<file path="config.mk">
export PLATFORM = ihp-sg13g2
export DESIGN_NAME = subckt_eval_sched
export DESIGN_NICKNAME = d
export VERILOG_FILES = /design/src/rtl/subckt_eval_sched.sv
export SDC_FILE = /design/constraint.sdc
export NUM_CORES = 1
export LEC_CHECK = 0
export ABC_CLOCK_PERIOD_IN_PS = 1200
export BUFFER_PORTS_ARGS = -buffer_cell sg13g2_buf_2
export CORE_MARGIN = 20
export CORE_UTILIZATION = 52
export CTS_CLUSTER_DIAMETER = 200
export DETAILED_ROUTE_END_ITERATION = 8
export GPL_TIMING_DRIVEN = 1
export PLACE_DENSITY = 0.81
export SLEW_MARGIN = 15
export SYNTH_ARGS = -nofsm -noshare
export SYNTH_HDL_FRONTEND = slang
export SYNTH_SLANG_ARGS = --single-unit
</file>
<file path="constraint.sdc">
create_clock -name CLK -period 1.2 [get_ports CLK]
set_input_delay 0.12 -clock CLK [delete_from_list [all_inputs] [get_ports CLK]]
set_output_delay 0.12 -clock CLK [all_outputs]
set_load 0.05 [all_outputs]
</file>
<file path="src/rtl/subckt_eval_sched.sv">
// Round-robin scheduler sharing one flop-based evaluation subcircuit among NREQ requesters.
// Optional macro SCHED_SIG_EN adds an 8-bit LFSR signature (sig) of every returned result.
module subckt_eval_sched #(
  parameter int NREQ   = 4,
  parameter int DW     = 4,
  parameter int SETTLE = 3
) (
  input  logic               CLK,
  input  logic               RSTB,
  input  logic [NREQ-1:0]    req,
  input  logic [NREQ*DW-1:0] req_vec,
  output logic [NREQ-1:0]    gnt,
  output logic [NREQ-1:0]    done,
  output logic               result,
  output logic               busy,
  output logic               dut_rstb,
  output logic [DW-1:0]      dut_in,
  input  logic               dut_out
`ifdef SCHED_SIG_EN
  ,
  output logic [7:0]         sig
`endif
);
  localparam int PW = (NREQ > 1) ? $clog2(NREQ) : 1;

  typedef enum logic [2:0] {IDLE, CLR, APPLY, CAPT, DONE} state_t;

  state_t          state, nstate;
  logic [PW-1:0]   rr_ptr, idx_q, pick_idx, nxt_ptr, j;
  logic            pick_vld, hold, abort;
  logic [3:0]      cnt;
  logic [DW-1:0]   vec_q;

  // first requester at or after rr_ptr; descending scan so the nearest one overwrites
  always_comb begin
    pick_vld = 1'b0;
    pick_idx = '0;
    j        = '0;
    for (int k = NREQ-1; k >= 0; k--) begin
      j = PW'((int'(rr_ptr) + k) % NREQ);
      if (req[j]) begin
        pick_vld = 1'b1;
        pick_idx = j;
      end
    end
  end

  assign hold    = req[idx_q];
  assign abort   = (state == CLR || state == APPLY || state == CAPT) && !hold;
  assign nxt_ptr = (int'(idx_q) == NREQ-1) ? '0 : idx_q + 1'b1;

  assign busy     = (state != IDLE);
  assign done     = (state == DONE) ? gnt : '0;
  assign dut_in   = (state == CLR || state == APPLY) ? vec_q : '0;
  // subcircuit is held in reset with the scheduler and during CLR
  assign dut_rstb = RSTB & (state != CLR);

  always_ff @(posedge CLK or negedge RSTB) begin
    if (!RSTB) state <= IDLE;
    else       state <= nstate;
  end

  always_comb begin
    nstate = state;
    case (state)
      IDLE:    if (pick_vld) nstate = CLR;
      CLR:     nstate = APPLY;
      APPLY:   if (cnt == '0) nstate = CAPT;
      CAPT:    nstate = DONE;
      DONE:    nstate = IDLE;
      default: nstate = IDLE;
    endcase
    if (abort) nstate = IDLE;
  end

  always_ff @(posedge CLK or negedge RSTB) begin
    if (!RSTB) begin
      gnt    <= '0;
      idx_q  <= '0;
      vec_q  <= '0;
      rr_ptr <= '0;
      cnt    <= '0;
      result <= 1'b0;
    end else if (abort) begin
      gnt    <= '0;
      rr_ptr <= nxt_ptr;
    end else begin
      case (state)
        IDLE: if (pick_vld) begin
          gnt   <= NREQ'(1) << pick_idx;
          idx_q <= pick_idx;
          vec_q <= req_vec[pick_idx*DW +: DW];
        end
        CLR:   cnt <= 4'(SETTLE - 1);
        APPLY: if (cnt != '0) cnt <= cnt - 1'b1;
        CAPT:  result <= dut_out;
        DONE: begin
          gnt    <= '0;
          rr_ptr <= nxt_ptr;
        end
        default: ;
      endcase
    end
  end

`ifdef SCHED_SIG_EN
  // Galois LFSR x^8+x^6+x^5+x^4+1, folds in each completed result
  always_ff @(posedge CLK or negedge RSTB) begin
    if (!RSTB)              sig <= 8'h00;
    else if (state == DONE) sig <= {sig[6:0], sig[7] ^ result} ^ (sig[7] ? 8'h70 : 8'h00);
  end
`endif

endmodule

</file>
**After elaboration in Yosys (flattened, before gate mapping)**

Index checks and enable logic that the tools add are counted.

- Register bits after elaboration: 20
- Bits in latches: 0
- RAM bits: 0
- Memory bits (read-only): 0
- Bits of input ports: 23
- Output and inout port bits: 15
- Word-level logic and storage cells: 78
- Memories kept: 0

- $add $sub $neg: 5
- $mul: 0
- Divide/modulo/power cells: 0
- Magnitude comparators: 5
- Equal/unequal tests: 9
- Shifts and indexed selects: 2
- Muxes and demuxes: 32
- Bitwise operators: 2
- Reduce and logical (&&, ||, !) cells: 16

Operator list:

| kind | number |
|---|---|
| 4-bit 2-to-1 mux | 5 |
| 4-bit case mux with 2 select lines | 2 |
| 16-bit by 5-bit variable part select with 4-bit output | 1 |
| 2-bit by 3-bit < comparator with 1-bit output, second input constant | 5 |
| 2-bit 2-to-1 mux | 7 |
| 3-bit case mux with 4 select lines | 1 |
| 1-bit binary-select mux with 2-bit select | 5 |
| 1-bit 2-to-1 mux | 9 |
| 3-bit 2-to-1 mux | 3 |
| 3-bit by 2-bit equality test with 1-bit output, second input constant | 2 |
| 2-bit AND reduction | 3 |
| 3-bit AND reduction | 2 |
| 3-bit nonzero test | 2 |
| 2-bit by 1-bit adder with 2-bit output, second input constant | 2 |
| 2-bit adder, second input constant | 2 |
| 4-bit logical NOT | 1 |
| 2-bit nonzero test | 2 |
| 4-bit nonzero test | 1 |
| 1-bit by 2-bit left shift with 4-bit output, first input constant | 1 |
| 4-bit by 1-bit subtractor with 4-bit output, second input constant | 1 |
| 3-bit by 1-bit equality test with 1-bit output, second input constant | 1 |
| 3-bit equality test, second input constant | 1 |
| 3-bit logical NOT | 1 |
| 3-bit by 1-bit inequality test with 1-bit output, second input constant | 1 |
| 9 further kinds | 10 |

**Longest topological paths before layout**

Gate-level depths: netlist of the first run.

- Depth in word-level cells: 11
- Gate-level depth with buffers: 7
- Gate-level depth less buffers: 5

**Worst setup path after synthesis of the first run**

OpenSTA, ideal clock, no wires.

- Path type: flip-flop to flip-flop
- Start: reg rr_ptr[1]
- End: reg vec_q[2]
- Setup time: 0.139 ns
- Arrival time: 0.867 ns
- Required time: 1.061 ns
- Slack: 0.194 ns
- Stages on the path, launching flop included: 8
- Buffers on the path: 2
- Period minus slack after synthesis: 1.006 ns
- Path through: dfrbpq_1 nor2b_2 o21ai_1 buf_4 nand3_1 buf_4 a22oi_1 a221oi_1

- Cells in the longest elaborated chain, start to end: 8
- Elaborated cells on any way between the ends: 21
- Those cells by class: add/sub: 3; shift: 1; mux: 16; reduce/logical: 1

RTL lines:

| element | RTL line | RTL |
|---|---|---|
| start: declaration | 29 | `logic [PW-1:0] rr_ptr, idx_q, pick_idx, nxt_ptr, j;` |
| start signal: assignment | 86 | `rr_ptr <= nxt_ptr;` |
| start signal: assignment | 99 | `rr_ptr <= nxt_ptr;` |
| 2-bit adder | 40 | `j = PW'((int'(rr_ptr) + k) % NREQ);` |
| 1-bit binary-select mux with 2-bit select | 41 | `if (req[j]) begin` |
| 1-bit 2-to-1 mux (implied by the code) | 41 |  |
| 2-bit 2-to-1 mux or 1-bit 2-to-1 mux (tied branches) (4 in a row) | 41 |  |
| 16-bit by 5-bit variable part select with 4-bit output or 3-bit AND reduction (tied branches) | n/a |  |
| end signal: assignment | 92 | `vec_q <= req_vec[pick_idx*DW +: DW];` |
| end: declaration | 32 | `logic [DW-1:0] vec_q;` |

Parallel ways exist; a longest one is shown, timed or not. The select of a mux whose other input is x is not followed.
A chain may end at the register's enable or synchronous reset.

**Worst setup path after layout of the first run**

- Start: reg idx_q[0]
- End: reg cnt[0]

- Cells in the longest elaborated chain, start to end: 6

RTL lines:

| element | RTL line | RTL |
|---|---|---|
| start: declaration | 29 |  |
| start signal: assignment | 91 | `idx_q <= pick_idx;` |
| 1-bit binary-select mux with 2-bit select | 48 | `assign hold = req[idx_q];` |
| 1-bit 2-to-1 mux (implied by the code) | 48 |  |
| 1-bit logical NOT | 49 | `assign abort = (state == CLR \|\| state == APPLY \|\| state == CAPT) && !hold;` |
| 1-bit logical AND | 49 |  |
| 1-bit inverter (no source line) | n/a |  |
| 3-bit AND reduction (no source line) | n/a |  |
| end signal: assignment | 94 | `CLR: cnt <= 4'(SETTLE - 1);` |
| end signal: assignment | 95 | `APPLY: if (cnt != '0) cnt <= cnt - 1'b1;` |
| end: declaration | 31 | `logic [3:0] cnt;` |

Every way passes these cells. The select of a mux whose other input is x is not followed.

==> impl_metrics.csv, run 1 <==
group,metric,value,unit
run_status,status,"finished, final reports clean",
floorplanning,floorplan.initialDensity,0.548,
setup_path,crit_chain,"mux4_1, or3_1, nand2_2, nor4_1, a21o_1",
floorplanning,fp-row-count,16,
synth,synthDominantAreaCellType,"dfrbpq_1",
grt,grtUsagemetal2,0.143,
grt,busiest_layer,"Metal2",
placement,io_buffer_count,37,
hold_path,timing.hold.worst.class,"in2reg",
floorplanning,taps,0,
grt,track_usage,0.0585,
floorplanning,die_x,104,µm
setup_path,cp_launch_type,"flip-flop",
grt,grt_use_metal3,0.0970,
timing,fmaxAchievable,870,MHz
power_and_ir_drop,cellLeakagePower,95.9,nW
setup_path,path_delay_family,"simple AND/OR/NAND/NOR gates",
cells_and_area,stdcell_count,181,
routing,viasPerCell,6.08,
floorplanning,die_area,0.0107,mm²
grt,grt_pass1_wl,6800,µm
synth,synth-seq-area-share,0.467,
synth,synth_top_area_share,0.467,
clocking,worst_setup_hold_path_clk_slew,0.06,ns
setup_path,worst_path_max_delay_cell,"mux4_1",
routing,final_antenna_net_count,0,
cells_and_area,finish.utilization,0.659,
timing,slew_viol_final,0,
cells_and_area,finish.instance_area,0.00252,mm²
routing,vias,1101,
floorplanning,io_pins,38,
placement,placed_cell_area,0.00246,mm²
placement,detailed_place_hpwl,3520,µm
timing,maxSlewHeadroom,0.910,
synth,synth_nets,156,
power_and_ir_drop,power_density,1240,mW/mm²
routing,first_iteration_detailed_routing_drc_count,47,
timing,unrepaired_setup_endpoints_after_global_routing,"false",
setup_path,critical_path_arrival,1.23,ns
clocking,cts_buffer_depth,2,
power_and_ir_drop,design_power_total,0.00313,W
setup_path,worst_r2r_endpoint,"cnt[0]$_DFFE_PN0P_",
synth,synth_cell_types,28,
clocking,cts.htree.levels,2,
timing,worst_clock_skew,0.00578,ns
placement,gpl.final_weighted_congestion,0.562,
synth,mappedNetlistArea,0.00210,mm²
clocking,tritoncts,"done",
timing,total_negative_setup_slacks,0,ns
clocking,cts-resized-gates,0,
cells_and_area,antenna_diode_count,0,
setup_path,worst-endpoint-required,1.28,ns
power_and_ir_drop,vdd_ir_drop_max,19.7,mV
routing,finalWirelength,4240,µm
cells_and_area,layout-area-overhead-vs-synth,20.2,%
routing,drc_errors,0,
cells_and_area,nNetsFinal,206,
cells_and_area,share_of_post_route_cells_with_drive_strength_above_1,0.276,
synth,post_synth_top_flop,"dfrbpq_1",
job,maxCapViolations,0,
setup_path,crit_fanout,7,
hold_path,min_path_cells,2,
placement,dp_cells,176,
grt,overflow,0,
cells_and_area,n_fill_cell,197,
setup_path,timing.setup.critical_path_class,"reg2reg",
grt,antenna_found_initial,0,
floorplanning,design.core.area,0.00383,mm²
timing,drv_fanout,0,
clocking,tritoncts.num_buffers,5,
synth,post_synth_main_area_contributors,"dfrbpq_1 (47%), and2_1 (8.2%), a22oi_1 (4.7%), o21ai_1 (4.3%), nor2_1 (4.1%)",
setup_path,worst_setup_path_end_kind,"flip-flop",
timing,finalSetupViolCount,0,
setup_path,reg2regPathDepth,5,
synth,postSynthCellCount,133,
hold_path,min_to,"result$_DFFE_PN0P_",
routing,firstDrtPassIters,4,
clocking,cts-hold-fix-buffers,0,
grt,grt_max_degree,9,
routing,routed_wire_length_per_instance,23.4,µm
synth,yosys_warnings,1,
timing,final-hold-violation-count,0,
clocking,cts_num_sinks,20,
synth,synth-seq-cells,20,
floorplanning,vertical_die_dimension,104,µm
grt,vias_in_the_first_global_route,1104,
setup_path,critical_path.max_stage_delay,0.25,ns
setup_path,beginning_of_the_worst_register_to_register_path,"idx_q[0]$_DFFE_PN0P_",
hold_path,timing.hold.worst.start,"dut_out",
clocking,root_buffer_cell,"buf_2",
grt,metal4_usage,0,
timing,period_utilization_post_route,0.958,
synth,avgSynthCellArea,15.8,µm²
setup_path,timing.critical_path.buf_inv,0,
setup_path,setup.reg_to_reg.worst_slack,0.05,ns
timing,final.min_clock_period,1.15,ns
clocking,post-cts-setup-buffers,0,
clocking,clock_latency,0.19,ns
timing,slew_worst_pin,0.225,ns
final cells by class:
cell class	instances	area (µm²)	area share
multi-input combinational	105	1060	0.421
clock buffer	5	45.4	0.0180
sequential	20	982	0.389
timing repair buffer	46	408	0.162
inverter	5	27.2	0.0108
layer usage:
metal,routed length [µm],up-vias
Metal3,2070,8
Metal5,0,-
Metal4,24,0
Metal2,2150,507
Metal1,-,586
cells in the final DEF, fill, tap and decap left out, types with 4 or more instances in the layout:
master / Yosys / routed
buf_1: 0 / 8
a22oi_1: 9 / 9
dfrbpq_1: 20 / 19
a21o_1: 6 / 6
and2_1: 19 / 19
a21oi_1: 8 / 8
nand2_1: 9 / 9
inv_1: 5 / 5
nor3_1: 4 / 4
o21ai_1: 10 / 10
buf_2: 1 / 42
nor2_1: 12 / 10
a221oi_1: 4 / 4
power breakdown:
group / internal [W] / switching, W
combinational: 0.000548 / 0.000919
sequential: 0.00129 / 0.000149
clock: 0.0000828 / 0.000133
cells in the mapped netlist, types with 2 or more instances:
cell type / count
nor2b_1: 3
nand3b_1: 2
dfrbpq_1: 20
and2_1: 19
nor3_1: 4
inv_1: 5
a221oi_1: 4
nand2_2: 2
nand2_1: 9
a22oi_1: 9
o21ai_1: 10
nand3_1: 3
nor2_1: 12
buf_4: 2
nor4_1: 2
a21o_1: 6
a21oi_1: 8
nand2b_1: 3
flip-flops by register name, indices dropped and copies added (netlist names):
signal	count
gnt	4
rr_ptr	2
cnt	4
result	1
idx_q	2
vec_q	4
state	3
cell families after synthesis:
group           after synthesis  synth area share
simple gates                 64             0.273
compound gates               37             0.188
flops                        20             0.467
buf+inv                       8            0.0311
xor+xnor                      2            0.0138
mux                           2            0.0268
metrics by stage:
step           setup WS, ns  hold WS (ns)
4_1_cts              0.0350         0.119
6_report             0.0504         0.122
3_3_place_gp          0.161         0.287
2_1_floorplan         0.194         0.217
5_1_grt             0.00178         0.101
3_5_place_dp         0.0940         0.282
worst reg2reg max path: stages (launching register included):
cell and delay, ns:
dfrbpq_1 0.23, mux4_1 0.25, or3_1 0.13, nand2_2 0.12, nor4_1 0.20, a21o_1 0.11
how the worst max path moves through the flow:
stage                                 to  slack [ns]  cells after the start                  start
floorplan           vec_q[2]$_DFFE_PN0P_        0.19                      7  rr_ptr[1]$_DFFE_PN0P_
global placement    vec_q[3]$_DFFE_PN0P_        0.16                      6                 req[0]
detailed placement    cnt[0]$_DFFE_PN0P_        0.09                      5   idx_q[0]$_DFFE_PN0P_
CTS                              done[0]        0.04                      4   state[1]$_DFFE_PN0P_
global route          cnt[0]$_DFFE_PN0P_       0.002                      5   idx_q[0]$_DFFE_PN0P_
finish                cnt[0]$_DFFE_PN0P_        0.05                      5   idx_q[0]$_DFFE_PN0P_
Power figures use the tool's default switching activity.
==> inputs of run 2 (changes only) <==
Settings changed: CORE_UTILIZATION 52 to 30, PLACE_DENSITY 0.81 to default.
==> run 2 against run 1 <==
Net effect:
- clock power grew 38%
- critical path depth is the same
- total power grew 4.9%
- largest power group unchanged
- sequential power is essentially flat
- worst setup slack gained 0.014 ns
- maximum frequency grew 1.2%
- largest cell class unchanged
- sequential share of layout area shrank 0.84 points
==> impl_metrics.csv, run 2 (synthesis gave the netlist of run 1 again) <==
group,metric,value,unit
timing,period_utilization_post_route,0.947,
setup_path,setup.reg_to_reg.worst_slack,0.09,ns
grt,vias_in_the_first_global_route,1130,
grt,track_usage,0.0394,
timing,slew_worst_pin,0.249,ns
timing,worst_clock_skew,0.00338,ns
timing,slew_viol_final,0,
placement,gpl.final_weighted_congestion,0.582,
run_status,status,"finished, final reports clean",
cells_and_area,multi_input_area,0.00106,mm²
clocking,tritoncts.num_buffers,5,
floorplanning,floorplan.initialDensity,0.318,
floorplanning,die_x,124,µm
cells_and_area,ff_latch_area,980,µm²
power_and_ir_drop,vdd_ir_drop_max,6.24,mV
cells_and_area,share_of_post_route_cells_with_drive_strength_above_1,0.262,
cells_and_area,layout.cells.most_common_list,"buf_2 (36), dfrbpq_1 (20), and2_1 (19)",
clocking,cts_buffer_depth,2,
routing,top_layer_used,"Metal4",
timing,unrepaired_setup_endpoints_after_global_routing,"false",
setup_path,critical_path.max_stage_delay,0.24,ns
power_and_ir_drop,p_clk_frac,0.091,
timing,total_negative_setup_slacks,0,ns
grt,grt_max_degree,9,
setup_path,cp_launch_type,"flip-flop",
placement,detailed_place_hpwl,3470,µm
timing,drv_fanout,0,
routing,wire_length_on_metal2,2030,µm
power_and_ir_drop,design_internal_power,0.00207,W
timing,final-hold-violation-count,0,
routing,route.metal3.wl,2130,µm
timing,final.min_clock_period,1.14,ns
clocking,root_buffer_cell,"buf_4",
hold_path,min_path_cells,2,
clocking,cts_num_sinks,20,
placement,dp_worst_setup_slack,0.106,ns
power_and_ir_drop,p_seq_frac,0.440,
timing,finalSetupViolCount,0,
power_and_ir_drop,switchingPower,0.00121,W
hold_path,min_to,"result$_DFFE_PN0P_",
cells_and_area,most_common_library_cell_in_the_layout_ignoring_fill_and_taps,"buf_2",
cells_and_area,layout_top_registers,"cnt (4), gnt (4), vec_q (4)",
setup_path,worst_r2r_endpoint,"cnt[1]$_DFFE_PN0P_",
power_and_ir_drop,power.share.combinational,0.469,
floorplanning,vertical_die_dimension,124,µm
routing,finalWirelength,4250,µm
grt,antenna_found_initial,0,
setup_path,crit_fanout,6,
cells_and_area,layout-area-overhead-vs-synth,22.6,%
routing,firstDrtPassIters,4,
timing,maxSlewHeadroom,0.901,
routing,drc_errors,0,
setup_path,worst_path_max_delay_cell,"dfrbpq_1",
setup_path,beginning_of_the_worst_register_to_register_path,"idx_q[0]$_DFFE_PN0P_",
setup_path,timing.setup.critical_path_class,"reg2out",
clocking,cts.htree.levels,2,
clocking,clock_latency,0.19,ns
setup_path,critical_path_arrival,1.02,ns
floorplanning,design.core.area,0.00659,mm²
setup_path,reg2regPathDepth,6,
floorplanning,taps,0,
floorplanning,die_area,0.0153,mm²
routing,first_iteration_detailed_routing_drc_count,50,
setup_path,worst_setup_path_end_kind,"output pin",
routing,viasPerCell,5.93,
setup_path,worst-endpoint-required,1.08,ns
power_and_ir_drop,cellLeakagePower,266,nW
power_and_ir_drop,switching_share,0.370,
clocking,cts-hold-fix-buffers,0,
grt,grt_pass1_wl,6770,µm
hold_path,timing.hold.worst.class,"in2reg",
routing,vias,1085,
placement,io_buffer_count,37,
routing,routed_wire_length_per_instance,23.2,µm
power_and_ir_drop,power_density,1270,mW/mm²
cells_and_area,n_fill_cell,416,
timing,fmaxAchievable,880,MHz
clocking,worst_setup_hold_path_clk_slew,0.04,ns
floorplanning,io_pins,38,
placement,dp_cells,175,
routing,final_antenna_net_count,0,
routing,metal4_wirelength,87,µm
timing,setup_ws,0.0640,ns
setup_path,crit_chain,"xnor2_1, nor2_1, buf_1, and2_1, buf_2",
cells_and_area,nNetsFinal,208,
hold_path,timing.hold.worst.start,"dut_out",
clocking,tritoncts,"done",
job,maxCapViolations,0,
cells_and_area,stdcell_count,183,
cells_and_area,antenna_diode_count,0,
floorplanning,fp-row-count,21,
grt,overflow,0,
[run 2: final cells by class]
cell class / count / share of cell area
Multi-Input combinational cell: 105 / 0.411
Sequential cell: 20 / 0.381
Timing Repair Buffer: 48 / 0.170
Clock buffer: 5 / 0.0282
Inverter: 5 / 0.0106
[run 2: what timing repair did]
item | in CTS | in global routing
setup buffers | 0 | 3
gates resized for setup | 0 | 2
endpoints found under the setup margin | 0 | 5
[run 2: metal layers]
layer   track usage  vias to the layer above
Metal2       0.0927                      481
Metal3       0.0678                        8
Metal5            0                        -
Metal4            0                        0
Metal1            -                      596
[run 2: critical path: cells and delay by family, from the launching register on]
| kind | cells | cell delay (ns) |
|---|---|---|
| xor gates and xnor gates | 1 | 0.12 |
| buffers and inverters | 2 | 0.28 |
| DFF | 1 | 0.24 |
| and+or+nand+nor | 2 | 0.20 |
[run 2: power by group through the flow]
stage               clock network, W  registers, W  logic, W
floorplan                          0       0.00153  0.000965
global placement                   0       0.00145   0.00144
detailed placement                 0       0.00145   0.00144
CTS                         0.000308       0.00144   0.00145
global route                0.000332       0.00147   0.00167
finish                      0.000298       0.00144   0.00154
[run 2: how the worst max path moves through the flow]
stage,start,endpoint,slack (ns),depth (start not counted)
2_1_floorplan,rr_ptr[1]$_DFFE_PN0P_,vec_q[2]$_DFFE_PN0P_,0.19,7
3_3_place_gp,req[0],vec_q[3]$_DFFE_PN0P_,0.11,6
3_5_place_dp,idx_q[0]$_DFFE_PN0P_,cnt[0]$_DFFE_PN0P_,0.11,5
4_1_cts,state[1]$_DFFE_PN0P_,dut_in[0],0.06,5
5_1_grt,state[1]$_DFFE_PN0P_,dut_in[1],0.002,5
6_report,state[1]$_DFFE_PN0P_,dut_in[1],0.06,5
[run 2: per-stage QoR]
step | hold slack (ns) | cell area (µm²) | total power (W) | util
6_report | 0.127 | 2570 | 0.00328 | 0.391
3_5_place_dp | 0.282 | 2450 | 0.00289 | 0.372
2_1_floorplan | 0.217 | 2100 | 0.00250 | -
4_1_cts | 0.122 | 2530 | 0.00320 | 0.383
3_3_place_gp | 0.287 | 2450 | 0.00289 | 0.372
5_1_grt | 0.114 | 2570 | 0.00347 | 0.391
==> inputs of run 3 (changes only) <==
Settings changed: MAX_ROUTING_LAYER from default to Metal4, REMOVE_ABC_BUFFERS from default to 1.
==> run 3 against run 2 <==
Net effect:
- clock power about the same
- worst hold slack got worse by 0.0046 ns
- clock skew is 0.0026 ns higher
- total power down 2.4%
- sequential cell count unchanged
- maximum frequency up 4.9%
- routed wire length rose by 0.71%
- utilization shrank 0.30 points
- cell count down 1.6%
- largest power group is now sequential cells
==> impl_metrics.csv, run 3 (synthesis gave the netlist of run 1 again) <==
group,metric,value,unit
setup_path,crit_fanout,7,
setup_path,cp_launch_type,"flip-flop",
cells_and_area,finish.instance_area,0.00255,mm²
clocking,root_buffer_cell,"buf_4",
routing,firstDrtPassIters,4,
setup_path,worst_path_max_delay_cell,"mux4_1",
run_status,status,"finished, final reports clean",
setup_path,timing.setup.critical_path_class,"reg2reg",
placement,io_buffer_count,37,
setup_path,timing.critical_path.buf_inv,0,
power_and_ir_drop,switchingPower,0.00120,W
setup_path,worst_setup_path_end_kind,"flip-flop",
power_and_ir_drop,power_density,1250,mW/mm²
routing,finalWirelength,4280,µm
grt,antenna_found_initial,0,
timing,slew_viol_final,0,
grt,grt_max_degree,9,
timing,final.min_clock_period,1.08,ns
floorplanning,design.core.area,0.00659,mm²
setup_path,critical_path_arrival,1.16,ns
grt,grt_pass1_wl,6840,µm
clocking,tritoncts.num_buffers,5,
timing,fmaxAchievable,923,MHz
placement,gpl.final_weighted_congestion,0.725,
setup_path,timing.critical_path.from,"idx_q[0]$_DFFE_PN0P_",
routing,final_antenna_net_count,0,
timing,maxSlewHeadroom,0.906,
grt,track_usage,0.0552,
clocking,worst_setup_hold_path_clk_slew,0.04,ns
clocking,cts.htree.levels,2,
routing,first_iteration_detailed_routing_drc_count,73,
power_and_ir_drop,vdd_ir_drop_max,6.73,mV
setup_path,worst-endpoint-required,1.28,ns
routing,routed_wire_length_per_instance,23.8,µm
setup_path,critical_path.max_stage_delay,0.28,ns
power_and_ir_drop,p_clk_frac,0.094,
power_and_ir_drop,switching_share,0.375,
cells_and_area,nNetsFinal,205,
floorplanning,fp-row-count,21,
clocking,cts_buffer_depth,2,
floorplanning,die_area,0.0153,mm²
clocking,tritoncts,"done",
timing,fin_worst_hold_slack,0.122,ns
timing,total_negative_setup_slacks,0,ns
clocking,clock_latency,0.19,ns
placement,placed_cell_area,0.00245,mm²
power_and_ir_drop,power.share.combinational,0.453,
timing,finalSetupViolCount,0,
cells_and_area,most_common_library_cell_in_the_layout_ignoring_fill_and_taps,"buf_2",
routing,drc_errors,0,
setup_path,critical_path_cell_count,5,
clocking,cts_num_sinks,20,
placement,detailed_place_hpwl,3480,µm
clocking,cts-hold-fix-buffers,0,
timing,worst_clock_skew,0.00595,ns
cells_and_area,layout.cells.most_common_list,"buf_2 (38), dfrbpq_1 (20), and2_1 (19)",
power_and_ir_drop,design_internal_power,0.00200,W
power_and_ir_drop,cellLeakagePower,261,nW
timing,setup_ws,0.117,ns
timing,slew_worst_pin,0.235,ns
setup_path,crit_end,"cnt[0]$_DFFE_PN0P_",
setup_path,path_delay_family,"simple AND/OR/NAND/NOR gates",
cells_and_area,antenna_diode_count,0,
setup_path,beginning_of_the_worst_register_to_register_path,"idx_q[0]$_DFFE_PN0P_",
routing,vias,1055,
cells_and_area,layout_top_registers,"cnt (4), gnt (4), vec_q (4)",
hold_path,timing.hold.worst.class,"in2reg",
setup_path,worst_r2r_endpoint,"cnt[0]$_DFFE_PN0P_",
floorplanning,floorplan.initialDensity,0.318,
timing,drv_fanout,0,
cells_and_area,layout-area-overhead-vs-synth,21.7,%
floorplanning,io_pins,38,
floorplanning,vertical_die_dimension,124,µm
timing,period_utilization_post_route,0.902,
hold_path,timing.hold.worst.start,"dut_out",
timing,final-hold-violation-count,0,
floorplanning,taps,0,
setup_path,setup.reg_to_reg.worst_slack,0.12,ns
grt,vias_in_the_first_global_route,1152,
setup_path,crit_chain,"mux4_1, or3_1, nand2_2, nor4_2, a21o_1",
power_and_ir_drop,p_seq_frac,0.453,
setup_path,reg2regPathDepth,5,
job,maxCapViolations,0,
grt,overflow,0,
cells_and_area,share_of_post_route_cells_with_drive_strength_above_1,0.283,
timing,unrepaired_setup_endpoints_after_global_routing,"false",
routing,viasPerCell,5.86,
placement,dp_worst_setup_slack,0.108,ns
floorplanning,die_x,124,µm
run 3: cell types whose count changed in the layout (fill, tap and decap cells not counted):
cell / before / now
nor4_1: 2 / 1
nor2_1: 11 / 10
nor2_2: 2 / 3
nor4_2: 0 / 1
buf_1: 10 / 6
buf_2: 36 / 38
buf_8: 1 / 0
run 3: how the worst min path moves through the flow:
| stage | endpoint | cells past startpoint |
|---|---|---|
| 2_1_floorplan | cnt[0]$_DFFE_PN0P_ | 0 |
| 3_3_place_gp | vec_q[1]$_DFFE_PN0P_ | 2 |
| 3_5_place_dp | vec_q[2]$_DFFE_PN0P_ | 2 |
| 4_1_cts | result$_DFFE_PN0P_ | 2 |
| 5_1_grt | result$_DFFE_PN0P_ | 2 |
| 6_report | result$_DFFE_PN0P_ | 2 |
run 3: worst register-to-register path, delay by kind of cell, from the launching register on:
| kind | cells | stage delay [ns] |
|---|---|---|
| compound gates | 1 | 0.11 |
| flops | 1 | 0.25 |
| mux | 1 | 0.28 |
| simple gates | 3 | 0.34 |
run 3: stage by stage:
stage           util  std cells  total power, W
2_1_floorplan      -        130         0.00247
3_3_place_gp   0.372        175         0.00288
3_5_place_dp   0.372        175         0.00288
4_1_cts        0.383        180         0.00319
5_1_grt        0.388        180         0.00340
6_report       0.388        180         0.00320
run 3: layout make-up:
cell class                      count  area (µm²)
Fill cell                         439        4040
Multi-Input combinational cell    105        1070
Sequential cell                    20         980
Timing Repair Buffer               45         403
Clock buffer                        5        72.6
Inverter                            5        27.2
run 3: repair_timing:
action	in CTS	in global routing
setup buffers	0	0
endpoints found under the setup margin	0	7
gates resized for setup	0	6
run 3: power groups by stage:
stage | registers [W] | clock network [W] | logic, W
after floorplan | 0.00153 | 0 | 0.000937
after global placement | 0.00146 | 0 | 0.00143
after detailed placement | 0.00146 | 0 | 0.00142
after CTS | 0.00145 | 0.000304 | 0.00143
after global routing | 0.00148 | 0.000325 | 0.00160
final | 0.00145 | 0.000300 | 0.00145
run 3: per-layer routing:
metal | routed length [µm] | vias to the layer above | global-route usage
Metal4 | 14 | 0 | 0
Metal2 | 2080 | 466 | 0.0860
Metal1 | - | 585 | -
Metal5 | 0 | - | -
Metal3 | 2180 | 4 | 0.0735
